--- src/rtl/mcu_responder_pkg.sv ---
// mcu_responder_pkg: shared definitions for the MCU bus responder.
//   - Memory-map bounds used by the address decoder.
//   - OAM DMA state encoding and source-page folding helper.
package mcu_responder_pkg;

  // Memory map
  localparam logic [15:0] EXT_LIMIT    = 16'hFEFF;  // 0000-FEFF external port
  localparam logic [15:0] IO_BASE      = 16'hFF00;
  localparam logic [15:0] IO_LIMIT     = 16'hFF7F;
  localparam logic [15:0] DMA_REG_ADDR = 16'hFF46;
  localparam logic [15:0] HRAM_BASE    = 16'hFF80;
  localparam logic [15:0] HRAM_LIMIT   = 16'hFFFE;
  localparam logic [15:0] IE_ADDR      = 16'hFFFF;

  // Source pages above DFxx alias down into work RAM.
  localparam logic [7:0] DMA_SRC_FOLD_MAX    = 8'hDF;
  localparam logic [7:0] DMA_SRC_FOLD_OFFSET = 8'h20;

  typedef enum logic [1:0] {
    DmaIdle,
    DmaStart,
    DmaRd,
    DmaWr
  } dma_state_e;

  function automatic logic [7:0] dma_src_hi(input logic [7:0] v);
    return (v <= DMA_SRC_FOLD_MAX) ? v : v - DMA_SRC_FOLD_OFFSET;
  endfunction

endpackage

--- src/rtl/mcu_oam_dma.sv ---
// mcu_oam_dma: OAM DMA sequencer. Copies P_DMA_LEN bytes from page i_src_hi
// of the external port into OAM as alternating read/write cycles.
// Ports:
//   iClock, iReset    clock, synchronous active-high reset
//   i_start           restart transfer (CPU write to FF46)
//   i_src_hi          source high byte, already folded
//   i_mem_data        external read data for the current read cycle
//   o_active          high in START/RD/WR
//   o_mem_addr/_re    external read address / strobe
//   o_oam_addr/_data/_we  OAM write port
module mcu_oam_dma
  import mcu_responder_pkg::*;
#(
  parameter logic [7:0] P_DMA_LEN = 8'hA0
) (
  input  logic        iClock,
  input  logic        iReset,
  input  logic        i_start,
  input  logic [7:0]  i_src_hi,
  input  logic [7:0]  i_mem_data,
  output logic        o_active,
  output logic [15:0] o_mem_addr,
  output logic        o_mem_re,
  output logic [7:0]  o_oam_addr,
  output logic [7:0]  o_oam_data,
  output logic        o_oam_we
);

  dma_state_e r_state, w_state_next;
  logic [7:0] r_idx;
  logic [7:0] r_src;
  logic [7:0] r_data;
  logic       w_last;

  assign w_last = (r_idx == P_DMA_LEN - 8'd1);

  always_ff @(posedge iClock) begin
    if (iReset) begin
      r_state <= DmaIdle;
      r_idx   <= 8'h00;
      r_src   <= 8'h00;
      r_data  <= 8'h00;
    end else begin
      r_state <= w_state_next;
      if (i_start) begin
        r_src <= i_src_hi;
        r_idx <= 8'h00;
      end else if (r_state == DmaWr) begin
        r_idx <= w_last ? 8'h00 : r_idx + 8'd1;
      end
      if (r_state == DmaRd) begin
        r_data <= i_mem_data;
      end
    end
  end

  always_comb begin
    w_state_next = r_state;
    if (i_start) begin
      w_state_next = DmaStart;
    end else begin
      unique case (r_state)
        DmaIdle:  w_state_next = DmaIdle;
        DmaStart: w_state_next = DmaRd;
        DmaRd:    w_state_next = DmaWr;
        DmaWr:    w_state_next = w_last ? DmaIdle : DmaRd;
        default:  w_state_next = DmaIdle;
      endcase
    end
  end

  assign o_active   = (r_state != DmaIdle);
  assign o_mem_addr = {r_src, r_idx};
  assign o_mem_re   = (r_state == DmaRd);
  assign o_oam_addr = r_idx;
  assign o_oam_data = r_data;
  assign o_oam_we   = (r_state == DmaWr);

endmodule

--- src/rtl/mcu_responder.sv ---
// mcu_responder: CPU bus responder. Decodes the CPU address into the external
// memory port (0000-FEFF), peripheral port (FF00-FF7F), internal HRAM
// (FF80-FFFE) and IE register (FFFF); registers read data; arbitrates the
// external port with the OAM DMA engine.
// Build option: define MCU_RESPONDER_OAM_DMA_EN to enable the FF46 OAM DMA.
// Without it FF46 is an ordinary IO address and the DMA outputs are tied 0.
// Ports:
//   iClock, iReset                      clock, synchronous active-high reset
//   iCpuAddr/iCpuData/iCpuReadRequest/iCpuWe   CPU bus request
//   oCpuData                            registered read data
//   oMemAddr/oMemData/oMemWe/oMemRe, iMemData  external memory port
//   oIoAddr/oIoData/oIoWe/oIoRe, iIoData       peripheral port
//   oOamAddr/oOamData/oOamWe            DMA write port into OAM
//   oDmaActive                          DMA owns the external port
module mcu_responder
  import mcu_responder_pkg::*;
#(
  parameter logic [7:0]  P_DMA_LEN    = 8'hA0,
  parameter int unsigned P_HRAM_DEPTH = 127
) (
  input  logic        iClock,
  input  logic        iReset,
  input  logic [15:0] iCpuAddr,
  input  logic [7:0]  iCpuData,
  input  logic        iCpuReadRequest,
  input  logic        iCpuWe,
  output logic [7:0]  oCpuData,
  output logic [15:0] oMemAddr,
  output logic [7:0]  oMemData,
  output logic        oMemWe,
  output logic        oMemRe,
  input  logic [7:0]  iMemData,
  output logic [6:0]  oIoAddr,
  output logic [7:0]  oIoData,
  output logic        oIoWe,
  output logic        oIoRe,
  input  logic [7:0]  iIoData,
  output logic [7:0]  oOamAddr,
  output logic [7:0]  oOamData,
  output logic        oOamWe,
  output logic        oDmaActive
);

  logic [7:0] r_hram [P_HRAM_DEPTH];
  logic [7:0] r_ie;
  logic [7:0] r_cpu_data;
  logic [6:0] w_hram_idx;
  logic       w_wr, w_rd;
  logic       w_sel_ext, w_sel_io, w_sel_hram, w_sel_ie;
  logic       w_dma_active;
  logic [7:0] w_rd_data;

  // Reset outranks any CPU access; a write masks a simultaneous read.
  assign w_wr = iCpuWe & ~iReset;
  assign w_rd = iCpuReadRequest & ~iCpuWe & ~iReset;

  assign w_hram_idx = iCpuAddr[6:0];
  assign w_sel_ext  = (iCpuAddr <= EXT_LIMIT);
  assign w_sel_hram = (iCpuAddr >= HRAM_BASE) && (iCpuAddr <= HRAM_LIMIT) &&
                      (32'(w_hram_idx) < P_HRAM_DEPTH);
  assign w_sel_ie   = (iCpuAddr == IE_ADDR);

`ifdef MCU_RESPONDER_OAM_DMA_EN
  logic [7:0]  r_dma_reg;
  logic        w_sel_dma_reg;
  logic [15:0] w_dma_mem_addr;
  logic        w_dma_mem_re;

  assign w_sel_dma_reg = (iCpuAddr == DMA_REG_ADDR);
  assign w_sel_io      = (iCpuAddr >= IO_BASE) && (iCpuAddr <= IO_LIMIT) && !w_sel_dma_reg;

  always_ff @(posedge iClock) begin
    if (iReset) begin
      r_dma_reg <= 8'h00;
    end else if (w_wr && w_sel_dma_reg) begin
      r_dma_reg <= iCpuData;
    end
  end

  mcu_oam_dma #(
    .P_DMA_LEN (P_DMA_LEN)
  ) u_dma (
    .iClock     (iClock),
    .iReset     (iReset),
    .i_start    (w_wr && w_sel_dma_reg),
    .i_src_hi   (dma_src_hi(iCpuData)),
    .i_mem_data (iMemData),
    .o_active   (w_dma_active),
    .o_mem_addr (w_dma_mem_addr),
    .o_mem_re   (w_dma_mem_re),
    .o_oam_addr (oOamAddr),
    .o_oam_data (oOamData),
    .o_oam_we   (oOamWe)
  );
`else
  logic w_unused_dma_len;

  assign w_sel_io         = (iCpuAddr >= IO_BASE) && (iCpuAddr <= IO_LIMIT);
  assign w_dma_active     = 1'b0;
  assign w_unused_dma_len = ^P_DMA_LEN;
  assign oOamAddr         = 8'h00;
  assign oOamData         = 8'h00;
  assign oOamWe           = 1'b0;
`endif

  assign oDmaActive = w_dma_active;

  // External port: the DMA engine takes it over completely while active.
  always_comb begin
    oMemAddr = iCpuAddr;
    oMemData = iCpuData;
    oMemWe   = w_wr & w_sel_ext & ~w_dma_active;
    oMemRe   = w_rd & w_sel_ext & ~w_dma_active;
`ifdef MCU_RESPONDER_OAM_DMA_EN
    if (w_dma_active) begin
      oMemAddr = w_dma_mem_addr;
      oMemData = 8'h00;
      oMemRe   = w_dma_mem_re;
    end
`endif
  end

  assign oIoAddr = iCpuAddr[6:0];
  assign oIoData = iCpuData;
  assign oIoWe   = w_wr & w_sel_io & ~w_dma_active;
  assign oIoRe   = w_rd & w_sel_io & ~w_dma_active;

  // Read mux; bus regions blocked by DMA and unmapped HRAM read as FF.
  always_comb begin
    w_rd_data = 8'hFF;
    if (w_sel_ext) begin
      w_rd_data = w_dma_active ? 8'hFF : iMemData;
    end else if (w_sel_io) begin
      w_rd_data = w_dma_active ? 8'hFF : iIoData;
`ifdef MCU_RESPONDER_OAM_DMA_EN
    end else if (w_sel_dma_reg) begin
      w_rd_data = r_dma_reg;
`endif
    end else if (w_sel_hram) begin
      w_rd_data = r_hram[w_hram_idx];
    end else if (w_sel_ie) begin
      w_rd_data = r_ie;
    end
  end

  always_ff @(posedge iClock) begin
    if (iReset) begin
      r_cpu_data <= 8'h00;
      r_ie       <= 8'h00;
    end else begin
      if (w_rd) begin
        r_cpu_data <= w_rd_data;
      end
      if (w_wr && w_sel_ie) begin
        r_ie <= iCpuData;
      end
    end
  end

  // HRAM contents survive reset.
  always_ff @(posedge iClock) begin
    if (w_wr && w_sel_hram) begin
      r_hram[w_hram_idx] <= iCpuData;
    end
  end

  assign oCpuData = r_cpu_data;

endmodule

--- config.mk ---
export PLATFORM = ihp-sg13g2
export DESIGN_NAME = mcu_responder
export DESIGN_NICKNAME = d
export VERILOG_FILES = /design/src/rtl/mcu_responder_pkg.sv /design/src/rtl/mcu_oam_dma.sv /design/src/rtl/mcu_responder.sv
export SDC_FILE = /design/constraint.sdc
export NUM_CORES = 1
export LEC_CHECK = 0
export BUFFER_PORTS_ARGS = -buffer_cell sg13g2_buf_2
export CELL_PAD_IN_SITES_DETAIL_PLACEMENT = 1
export CELL_PAD_IN_SITES_GLOBAL_PLACEMENT = 2
export CORE_ASPECT_RATIO = 1.4
export CORE_MARGIN = 20
export CORE_UTILIZATION = 35
export DETAILED_ROUTE_END_ITERATION = 16
export PLACE_DENSITY = 0.68
export SLEW_MARGIN = 20
export SYNTH_ARGS = -nofsm -noshare
export SYNTH_HDL_FRONTEND = slang
export SYNTH_HIERARCHICAL = 1
export SYNTH_SLANG_ARGS = --single-unit
--- constraint.sdc ---
create_clock -name iClock -period 2.5 [get_ports iClock]
set_input_delay 0.125 -clock iClock [delete_from_list [all_inputs] [get_ports iClock]]
set_output_delay 0.125 -clock iClock [all_outputs]
set_load 0.02 [all_outputs]
## Word-level counts from Yosys, hierarchy flattened

Memory sizes are Yosys's and may differ from the RTL's.
Cells that the tools add are included.

- Word-level logic and storage cells: 30
- Memories: 1
- Memory bits (writable): 1016
- Flip-flop bits (word level): 16
- Output and inout port bits: 69

- Multiplexer cells: 6
- Bitwise operators: 9
- Order comparisons: 6
- Reduce and logical (&&, ||, !) cells: 5
- Equality and inequality tests: 1

Memories:

| name | depth | width | rd ports | clocked after memory_dff | wr ports | line | text |
|---|---|---|---|---|---|---|---|
| r_hram | 127 | 8 | 1 | 0 | 1 | mcu_responder.sv:44 | `logic [7:0] r_hram [P_HRAM_DEPTH];` |

Operators with widths:

| cell | number |
|---|---|
| $le A16 B16 Y1 const B | 3 |
| $ge A16 B16 Y1 const B | 2 |
| $mux W8 | 4 |
| $eq A16 B16 Y1 const B | 1 |
| $and A1 B1 Y1 | 7 |
| $lt A7 B7 Y1 const B | 1 |
| $logic_and A1 B1 Y1 | 5 |
| $mux W1 | 2 |
| $not A1 Y1 | 2 |

## Logic depth before layout (Yosys ltp)

Gate-level depths: netlist (run 1).

- Depth after elaboration: 6
- Depth in mapped cells: 14

## Worst setup path before layout (run 1)

No wires, ideal clock.

- Path type: input-to-reg
- Start point: input port iCpuAddr[4]
- End point: memory r_hram[1][0]
- Stages: 14
- Buffers on the path: 7
- Library setup time: 122 ps
- Data required time: 2378 ps
- Data arrival time: 1345 ps
- Path slack: 1033 ps
- Path through: buf_8 > nand2_2 > buf_8 > nor2_1 > buf_4 > a21oi_2 > nand4_1 > buf_4 > or3_1 > buf_8 > buf_16 > nor2_2 > buf_8 > mux2_1

- Cells in the longest elaborated chain, start to end: 6
- Elaborated cells between the ends (all ways): 8
- Those cells by class: order compare (3); mux (2); reduce/logical (3)

RTL lines:

| element | line | text |
|---|---|---|
| start: declaration | mcu_responder.sv:23 | `input logic [15:0] iCpuAddr,` |
| $ge A16 B16 Y1 / $le A16 B16 Y1 (equally long branches) | mcu_responder.sv:59 | `assign w_sel_hram = (iCpuAddr >= HRAM_BASE) && (iCpuAddr <= HRAM_LIMIT) &&` |
| $logic_and A1 B1 Y1 (2 in series) | mcu_responder.sv:59 |  |
| $logic_and A1 B1 Y1 | mcu_responder.sv:162 | `if (w_wr && w_sel_hram) begin` |
| $mux W1 | mcu_responder.sv:162 |  |
| $mux W1 (not written as such) | mcu_responder.sv:163 | `r_hram[w_hram_idx] <= iCpuData;` |
| end: declaration | mcu_responder.sv:44 |  |

Parallel ways exist; a longest one is shown, timed or not.

## Final worst setup path (run 1)

- Start point: input port iCpuAddr[1]
- End point: register r_cpu_data[6], in the netlist oCpuData[6]

- Cells in the longest elaborated chain, start to end: 6
- Elaborated cells between the ends (all ways): 15
- Those cells by class: order compare (6); eq/ne (1); mux (4); reduce/logical (3); memory (1)

RTL lines:

| element | line | text |
|---|---|---|
| $ge A16 B16 Y1 / $le A16 B16 Y1 (equally long branches) | mcu_responder.sv:59 |  |
| $logic_and A1 B1 Y1 (2 in series) | mcu_responder.sv:59 |  |
| $mux W8 | mcu_responder.sv:139 | `end else if (w_sel_hram) begin` |
| $mux W8 | mcu_responder.sv:133 | `end else if (w_sel_io) begin` |
| $mux W8 (*) | mcu_responder.sv:131 | `if (w_sel_ext) begin` |
| end signal: assignment | mcu_responder.sv:152 | `r_cpu_data <= w_rd_data;` |
| end: declaration | mcu_responder.sv:46 | `logic [7:0] r_cpu_data;` |

Mark *: on every way between the ends. The rest lies on a longest branch, timed or not.
A chain may end at the register's enable or synchronous reset.

==> run summary, run 1 <==
The sink count of the clock tree is ~1,000. The largest net degree at the start of global routing is 17. The half-perimeter wire length after placement came out at around 190,000 µm. The overall routed net length came out at approximately 250,000 µm. The DRC violation count after routing came out at 0. The number of distinct library cells after synthesis is 35. The count of pins over their slew limit came out at 0. The final hold violation count came out at 0.

The number of filler instances in the final layout is approximately 17,000. The worst setup path is launched from a primary input. Using the TritonRoute via totals, the vias-per-cell ratio works out to 6.35.

The power density of the placed cells came out at 369 nW/µm². The biggest cell delay along the critical path is roughly 380 ps. The worst setup path is captured at a flop.

The tool flagged a number of max-cap violations equal to 0. The clock input transition at the sequential cells of the worst setup and hold paths came out at 30 ps. Pin placement for this block handled approximately 110 I/O pins. The peak fanout along the critical path came out at 8. The buffer and inverter count on the worst path is 7. The cell count after placement is 5,186.

The overall die height came out at between 600 and 700 µm. The post-route non-filler standard cell count came out at 5,375. The leftover overflow at the end of global routing is 0. At the pin with the least slew margin, the transition time is around 560 ps. The area of the core came out at about 260,000 µm².

The number of max-fanout violations in the final report is 1. The reg2reg setup slack is 440 ps. After detailed routing, the average wire length per cell comes to approximately 46 µm. The critical path is of the in -> reg type. During placement, the flow inserted port buffers numbering between 90 and 100. The antenna diode instance count is 0. For this run, the top clock speed supported by timing is between 0.4 and 0.5 GHz.

The worst clock skew came out at roughly 15 ps. The leakage power total is 9.74 µW. The number of detailed-routing iterations run before antenna repair is 5. The max-slew headroom at the worst pin is 0.775. During synthesis, Yosys emitted a total of 3 warnings. The worst-skew pair later-pin latency is around 430 ps.

The tightest min-delay check is of the in -> reg type. The total number of placement rows is about 160. The area added between synthesis and finish came out at 17.9%. Setup repair after global routing left no endpoint under its margin. For this design, the slowest cell found on the critical path is dlygate4sd3_1. The total power draw came out at roughly 40,000 µW. The smallest clock period supported by the final layout is computed as 2270 ps. Dividing the final minimum period by the clock period gives 0.909.

The routability-driven placement congestion ratio came out at 0.518. The die span in x is approximately 470 µm. Counting along the longest clock path gives a buffer depth of 4. The proportion of synthesized chip area in sequential cells came out at 0.553.

The number of global-route vias before repair is between 30,000 and 40,000. The number of nets with antenna violations after routing came out at 0. The clock tree synthesis step divided the H-tree into 5 levels. The arrival time at the worst endpoint came out at around 2600 ps.

The number of nets in the finished design came out at 5,420. The run finished, with violations left. The starting DRC count in detailed routing is approximately 2,000. The checks that failed: fanout limit. The cell that appears most often on the critical path is buf_2.

Walking the worst path, the cells encountered are buf_2, buf_2, nor2b_1, buf_8, buf_2, buf_8, buf_1, a221oi_1, a21o_1, a21oi_1, a221oi_1, nand4_1, a21o_1, dlygate4sd3_1. The global-route wire length before repair came out at ~340,000 µm. The number of antenna violations at the first check in global routing is 3. In the final layout, the share of cells above drive strength 1 is 0.0971. For this run, the total global-route usage over all layers was measured as 0.104. TritonCTS built the clock tree. The average footprint of a synthesized cell came out at 23.3 µm². The number of instances in the synthesized netlist is between 3,000 and 4,000.

The synthesized flop and latch total is a little over 1,000. The initial standard-cell utilization of the core came out at 0.352. The cell sitting at the root of the clock tree is a buf_16. The kind of cell with the highest combined delay along the critical path is buffers and inverters. The total number of tap cells is 0. Counting the buffers created by CTS gives ~180.

The total number of vias is 34,100. Setup violations remaining at the end of the flow were counted as 0. The worst endpoint required time came out at 2800 ps. The synthesized area is 91,400 µm². The die covers 304,000 µm².

The worst IR drop on VDD is between 7 and 8 mV.
-- layout make-up --
type / instances / area (µm²) / share of cell area
Clock buffer: 179 / 8120 / 0.0754
Inverter: 20 / 109 / 0.00101
Multi-Input combinational cell: 2345 / 34800 / 0.323
Sequential cell: 1032 / 50600 / 0.469
Tie cell: 1050 / 7620 / 0.0707
Timing Repair Buffer: 749 / 6540 / 0.0607
-- cell usage after synthesis --
master / n / area share
nand3_1: 54 / 0.0054
buf_4: 99 / 0.016
a22oi_1: 169 / 0.020
nor2_1: 91 / 0.0072
nand2_1: 145 / 0.012
nand2_2: 32 / 0.0038
o21ai_1: 110 / 0.011
dfrbpq_1: 1032 / 0.55
or3_1: 3 / 0.00042
and2_1: 33 / 0.0033
inv_1: 20 / 0.0012
tielo: 1 / 0.000079
a21o_1: 47 / 0.0065
buf_1: 221 / 0.018
or4_1: 1 / 0.00016
mux2_1: 1215 / 0.24
a221oi_1: 117 / 0.019
buf_16: 1 / 0.00050
buf_2: 137 / 0.014
nand4_1: 21 / 0.0025
and4_1: 14 / 0.0022
nor4_1: 4 / 0.00048
nor2_2: 9 / 0.0011
nor2b_2: 7 / 0.00097
or2_1: 19 / 0.0019
a21oi_2: 1 / 0.00016
mux4_1: 51 / 0.021
nand2b_1: 46 / 0.0046
nand3b_1: 10 / 0.0014
nor2b_1: 37 / 0.0037
and3_1: 8 / 0.0011
buf_8: 68 / 0.018
a21oi_1: 86 / 0.0085
tiehi: 1 / 0.000079
nor3_1: 15 / 0.0015
-- stage by stage --
| step | util | worst slack [ps] | hold WS, ps | area (µm²) | TNS (ps) |
|---|---|---|---|---|---|
| after floorplan | - | 1030 | 282 | 99000 | 0 |
| after global placement | 0.383 | -30.0 | 294 | 99400 | -30.0 |
| after detailed placement | 0.383 | -41.0 | 304 | 99400 | -41.0 |
| after CTS | 0.415 | 150 | 4.13 | 108000 | 0 |
| after global routing | 0.415 | 20.5 | 4.37 | 108000 | 0 |
| final | 0.415 | 228 | 83.2 | 108000 | 0 |
-- worst paths after layout --
kind | from | end | depth (start not counted)
hold reg to reg | r_hram[87][2] | r_hram[87][2] | 1
setup reg to reg | r_hram[104][5] | oCpuData[5] | 9
hold / removal | iIoData[0] | oCpuData[0] | 4
setup / recovery | iCpuAddr[1] | oCpuData[6] | 14
-- report_power, final --
part,switching (µW),internal [µW]
combinational,1110,434
sequential,4.13,22400
clock,5430,10400
-- kinds of logic after synthesis --
kind of cell | share of synthesized area
muxes | 0.263
buffers and inverters | 0.0661
and+or+nand+nor | 0.0531
other | 0.000159
AOI/OAI and AO/OA | 0.0648
DFF | 0.553
-- registers in the layout, summed over array words and instances (netlist names) --
register / cells
r_hram: 1016
oCpuData: 8
r_ie: 8
-- metal layers --
layer,wire (µm),track usage,vias to the layer above,part of all wire
Metal5,65,0,-,0.00026
Metal4,6020,0.00257,8,0.024
Metal3,110000,0.166,612,0.44
Metal2,134000,0.258,16700,0.54
Metal1,-,-,16800,-
-- what timing repair did --
action | CTS | global route
resized for setup | 0 | 0
hold buffers | 10 | 0
setup buffers | 0 | 0
endpoints found under the hold margin | 9 | 0
-- layout by cell type (no fill, tap or decap), types with 47 or more instances in the layout --
cell and n:
a21oi_1 86, nand2_1 145, o21ai_1 110, a221oi_1 117, dfrbpq_1 1032, buf_2 245, nand3_1 54, mux4_1 51
buf_16 179, a21o_1 47, buf_1 445, a22oi_1 169, mux2_1 1215, nor2_1 91, tiehi 1032
-- worst min-delay path: stages --
cell    delay [ps]
buf_2           60
nor2_1          60
nor3_1          90
a21o_1         130
No activity file was read; power rests on OpenSTA's default activity.
==> run 2, diff against run 1 <==
--- a/config.mk
+++ b/config.mk
@@ -10,9 +10,9 @@
 export CELL_PAD_IN_SITES_GLOBAL_PLACEMENT = 2
 export CORE_ASPECT_RATIO = 1.4
 export CORE_MARGIN = 20
-export CORE_UTILIZATION = 35
+export CORE_UTILIZATION = 41
 export DETAILED_ROUTE_END_ITERATION = 16
-export PLACE_DENSITY = 0.68
+export PLACE_DENSITY = 0.77
 export SLEW_MARGIN = 20
 export SYNTH_ARGS = -nofsm -noshare
 export SYNTH_HDL_FRONTEND = slang
==> run summary, run 2 (same netlist as run 1, synthesis figures left out) <==
The sort of element at the start of the critical path is a primary input. The worst hold path begins at iMemData[6]. The worst IR drop on VDD came out at around 20 mV. The DRC violation count after routing is 0. Of all nets on the critical path, the largest fanout is 8. The buffer depth of the longest clock path came out at 4. The die span in x is 439 µm. The number of clock buffers added by TritonCTS is around 180. The total number of tap cells is 0.

The routability-driven placement congestion ratio is 0.491. The Metal2 layer wirelength in the final routing is approximately 130,000 µm. The max-slew headroom at the worst pin came out at 0.751. For this block, the via count after detailed routing is 34,500.

The total die area is around 260,000 µm². The core region is between 200,000 and 250,000 µm². The worst endpoint required time is approximately 2800 ps. The worst setup path is captured at a flop. The first global-routing pass estimated 332,000 µm of wire. The number of max-fanout violations in the final report came out at 1. Measured along the y axis, the die boundary spans approximately 600 µm.

The routed design could run at a clock period as short as around 2500 ps. The class of the worst hold path is in -> reg. The power density of the placed cells came out at approximately 370 nW/µm². The total number of placement rows came out at roughly 150. In the finished design, the share of the clock period the worst path needs comes to 0.988. The library cell used most frequently in the layout, excluding fill and tap cells, is mux2_1. The worst-skew pair later-pin latency came out at between 400 and 500 ps. The sink count of the clock tree came out at just over 1,000. The H-tree was split into 5 levels. The number of detailed-routing iterations run before antenna repair is 5. The timing-limited maximum frequency came out at ~0.40 GHz. The post-cts gate resize count came out at 0. The number of cells traversed by the worst hold path came out at 4.

The number of top-level pins came out at approximately 110. The start point of the critical path is iCpuAddr[2]. The post-route core utilization is 0.486. The clock input transition at the sequential cells of the worst setup and hold paths is ~20 ps. The run finished, with violations left. The tree is rooted in a buf_16.

The final reports fail on fanout limit. The number of flip-flops in the largest register came out at just over 1,000. The register name with the most flops is r_hram. The cell area reported after detailed placement is approximately 99,000 µm². The final worst hold slack is around 73 ps. The final hold violation count came out at 0. The number of maximum-capacitance constraint violations came out at 0.

TritonCTS built the clock tree. The post-route non-filler standard cell count is 5,356. The cell count after placement came out at between 5,000 and 6,000.

The leftover overflow at the end of global routing came out at 0. The area of all placed cells without fillers came out at about 110,000 µm². The worst reg2reg path startpoint is r_hram[40][3].

The number of buffers inserted by post-CTS setup repair came out at 0. The half-perimeter wire length after placement came out at roughly 180,000 µm. The overall routing resource usage came out at 0.115.

The initial utilization of the core area, before any placement, comes to 0.413. Leaving out fill and tap cells, the most frequent cells in the layout are mux2_1, dfrbpq_1, tiehi. The share of cells above drive strength 1 came out at 0.0986. The routed length per instance came out at between 40 and 50 µm. After the last flow step, the layout net total stands at 5,401. The antenna diode instance count is 0. The critical path is of the in -> reg type. The hold buffer count at CTS came out at 12. The count of pins over their slew limit came out at 0. The leakage power total came out at 7.37 µW. Setup repair after global routing left no endpoint under its margin. The number of nets with antenna violations after routing is 0. The number of buffers added on ports came out at 94. The wire length on Metal4 came out at between 8000 and 9000 µm.

The number of global-route vias before repair is roughly 36,000. The worst clock skew came out at about 21 ps. The number of cells traversed by the worst register-to-register path is 9. The number of antenna violations at the first check in global routing came out at 0. The reg2reg setup slack is about 370 ps. The area added between synthesis and finish is 17.8%. The worst register-to-register path ends at oCpuData[3]. After detailed routing, the number of vias per cell comes to 6.44. The starting DRC count in detailed routing is around 2,400. The count of endpoints failing setup in the final report came out at 0.

The largest net degree at the start of global routing is 17. At the pin with the least slew margin, the transition time is ~630 ps. The length of routed Metal3 wiring is about 100,000 µm. The overall routed net length is approximately 240,000 µm. For hold timing, the worst endpoint is oCpuData[6]. The arrival time at the worst endpoint came out at between 2000 and 3000 ps.
==> run 2: cell types whose count changed in the layout (fill, tap and decap cells not counted), sizes merged <==
cell         delta
dlygate4sd3     +2
buf            -21
==> run 2: worst max path at each step <==
| stage | slack (ps) | to |
|---|---|---|
| floorplan | 1030 | r_hram[1][0] |
| global placement | -50 | oCpuData[4] |
| detailed placement | -70 | oCpuData[4] |
| CTS | 170 | oCpuData[3] |
| global route | 20 | oCpuData[0] |
| finish | 30 | oCpuData[0] |
==> run 2: metrics by stage <==
step / setup TNS [ps] / worst slack [ps] / power (µW)
5_1_grt: 0 / 18.9 / 40400
6_report: 0 / 29.5 / 39600
3_3_place_gp: -52.3 / -52.3 / 24000
4_1_cts: 0 / 172 / 39600
3_5_place_dp: -68.6 / -68.6 / 24000
2_1_floorplan: 0 / 1030 / 23400
==> run 2: worst max-delay path, stage by stage <==
cell and delay (ps):
buf_2 170, buf_2 200, nor2_1 130, buf_4 160
buf_2 170, buf_2 180, a221oi_1 180, a21o_1 140
a21oi_1 120, a21oi_1 320, nand4_1 310, a21o_1 170
dlygate4sd3_1 370
==> run 2: report_power, final <==
group	total, µW	switching (µW)	internal (µW)
Combinational	1530	1090	437
Clock	15700	5270	10400
Sequential	22400	4.55	22400
Total	39600	6370	33200
==> run 2: cell type report <==
cell class / instances / area (µm²)
Fill cell: 13600 / 114000
Sequential cell: 1032 / 50600
Multi-Input combinational cell: 2345 / 34800
Clock buffer: 179 / 8120
Tie cell: 1050 / 7620
Timing Repair Buffer: 730 / 6440
Inverter: 20 / 109
==> run 2: per-layer routing <==
metal / vias to the layer above / global-route usage / share of wire
Metal5: - / 0.000441 / 0.0014
Metal4: 24 / 0.00381 / 0.035
Metal3: 802 / 0.184 / 0.44
Metal2: 16900 / 0.280 / 0.53
Metal1: 16800 / - / -
==> run 3, diff against run 2 <==
--- a/config.mk
+++ b/config.mk
@@ -12,7 +12,7 @@
 export CORE_MARGIN = 20
 export CORE_UTILIZATION = 41
 export DETAILED_ROUTE_END_ITERATION = 16
-export PLACE_DENSITY = 0.77
+export PLACE_DENSITY = 0.76
 export SLEW_MARGIN = 20
 export SYNTH_ARGS = -nofsm -noshare
 export SYNTH_HDL_FRONTEND = slang
==> run summary, run 3 (same netlist as run 1, synthesis figures left out) <==
Dividing the detail-routed wire length by the instance count gives ~44 µm. The register with the most flip-flops in the final layout is r_hram. The flow ran to the end, but the final reports show violations. The number of filler instances in the final layout is about 14,000. The worst setup path is launched from a primary input. The total die area is approximately 260,000 µm². The worst endpoint required time came out at approximately 2800 ps. The arrival time at the worst endpoint came out at 2760 ps. The clock input transition at the sequential cells of the worst setup and hold paths came out at 30 ps. The TritonCTS clock tree is built. The count of endpoints failing setup in the final report came out at 0. STA classifies the critical path endpoint as a flop. The most critical setup path has its startpoint at iCpuAddr[0]. The worst reg2reg path startpoint is r_hram[25][5]. The starting DRC count in detailed routing is roughly 2,100.

The final hold violation count is 0. The via-per-instance ratio is about 6.4. The number of flip-flops in the largest register is about 1,000. The global-route wire length before repair came out at 334,000 µm. The area added between synthesis and finish came out at 17.9%. The leftover overflow at the end of global routing is 0.

From left edge to right edge, the die measures ~440 µm. In this run the worst path has a maximum fanout of 8. Pin placement for this block handled ~110 I/O pins. The max-slew headroom at the worst pin is 0.639. The timing-limited maximum frequency came out at 0.406 GHz.

The clock tree synthesis step divided the H-tree into 5 levels. The worst clock skew came out at around 30 ps. For the pin with the worst max-slew slack, the measured transition is ~900 ps. The number of buffers added on ports is 94. At the end of routability-driven placement, the weighted congestion stood at 0.501.

The critical path in this run is classified as in -> reg. The area of the core is between 200,000 and 250,000 µm². Leaving out fill and tap cells, the most frequent cell in the layout is mux2_1. The DRC violation count after routing is 0. The overall routing resource usage came out at 0.116. The number of nets in the finished design is around 5,400. The total CTS buffers is roughly 180. The launch point of the worst hold path is iCpuData[1]. The buffer depth of the longest clock path is 4. The number of maximum-capacitance constraint violations came out at 0. The final worst hold slack is between 80 and 90 ps.

Entering global routing, the biggest net connects 17 pins. The number of antenna violations at the first check in global routing came out at 3. Setup repair after global routing left no endpoint under its margin. The leakage power total is 7.38 µW. In this run the remaining antenna-violating nets after routing total 0. The power density of the placed cells came out at 369 nW/µm². Dividing the final minimum period by the clock period gives 0.986.

The final reports fail on fanout limit. The overall die height came out at ~600 µm. The tree is rooted in a buf_16.

The area occupied by multi-input gates is 34,800 µm². The number of detailed-routing iterations run before antenna repair came out at 5. The area of all sequential standard cells came out at around 51,000 µm². The total number of vias is ~34,000.

The half-perimeter wire length after placement came out at 181,000 µm. The number of max-fanout violations in the final report came out at 1. The number of global-route vias before repair is ~37,000. Clock latency on the worst-skew pair, taken at its later pin, is 440 ps. The post-route core utilization came out at 0.487.

The class of the worst hold path is in -> reg. The share of cells above drive strength 1 came out at 0.0974. The count of pins over their slew limit is 0. The total number of placement rows is ~150.

The overall routed net length is approximately 240,000 µm. Leaving out fill and tap cells, the most frequent cells in the layout are mux2_1, dfrbpq_1, tiehi. The worst IR drop on VDD came out at ~8 mV. Subtracting the final worst setup slack from the clock period gives 2470 ps. The initial standard-cell utilization of the core came out at 0.413.

The total number of tap cells came out at 0. Clock tree synthesis found a total of 1,032 sinks. The reg2reg setup slack is around 220 ps.
==> run 3: changes by cell type in the layout (fill, tap and decap cells not counted) <==
cell,before,now
dlygate4sd3_1,12,17
buf_2,247,242
buf_8,22,18
antennanp,0,1
buf_4,31,34
buf_1,418,431
nor4_2,0,1
nor4_1,4,3
==> run 3: worst paths after layout <==
path         cells after the start              to
max reg2reg                      9     oCpuData[5]
min                              2  r_hram[101][1]
max                             13     oCpuData[3]
min reg2reg                      2   r_hram[15][4]
==> run 3: final cells by class <==
class	instances	share of cell area
multi-input combinational	2345	0.323
timing repair buffer	742	0.0605
sequential	1032	0.469
antenna	1	0.0000505
inverter	20	0.00101
clock buffer	179	0.0754
tie	1050	0.0707
==> run 3: power by group <==
part | internal [µW] | switching (µW)
Sequential | 22400 | 3.09
Clock | 10400 | 5350
Combinational | 442 | 1100
Total | 33200 | 6450
==> run 3: repair_timing <==
action,in CTS,in global routing
resized for setup,0,1
hold buffers,17,0
hold endpoints to repair,18,0
endpoints found under the setup margin,0,1
setup buffers,0,0
==> run 3: per-stage QoR <==
| stage | std cells | instance area [µm²] | power (µW) | TNS, ps | worst slack (ps) |
|---|---|---|---|---|---|
| 2_1_floorplan | 4973 | 99000 | 23400 | 0 | 1030 |
| 3_3_place_gp | 5172 | 99300 | 24000 | -1510 | -81.3 |
| 3_5_place_dp | 5172 | 99300 | 24100 | -517 | -142 |
| 4_1_cts | 5368 | 108000 | 39700 | 0 | 132 |
| 5_1_grt | 5368 | 108000 | 40500 | 0 | 18.1 |
| 6_report | 5369 | 108000 | 39700 | 0 | 34.6 |
==> run 3: worst max-delay path, stage by stage <==
cell           delay, ps
buf_2                150
buf_1                250
nor2_1               150
buf_8                140
buf_2                130
buf_8                120
a22oi_1               80
nand3_1              240
a22oi_1              420
and4_1               260
and4_1               230
o21ai_1               70
dlygate4sd3_1        380
==> run 3: per-layer routing <==
layer | vias up | global-route usage | share of wire | wire length (µm)
Metal5 | - | 0.00101 | 0.0029 | 697
Metal4 | 22 | 0.00241 | 0.031 | 7330
Metal3 | 739 | 0.185 | 0.44 | 105000
Metal2 | 16800 | 0.283 | 0.53 | 126000
Metal1 | 16800 | - | - | -
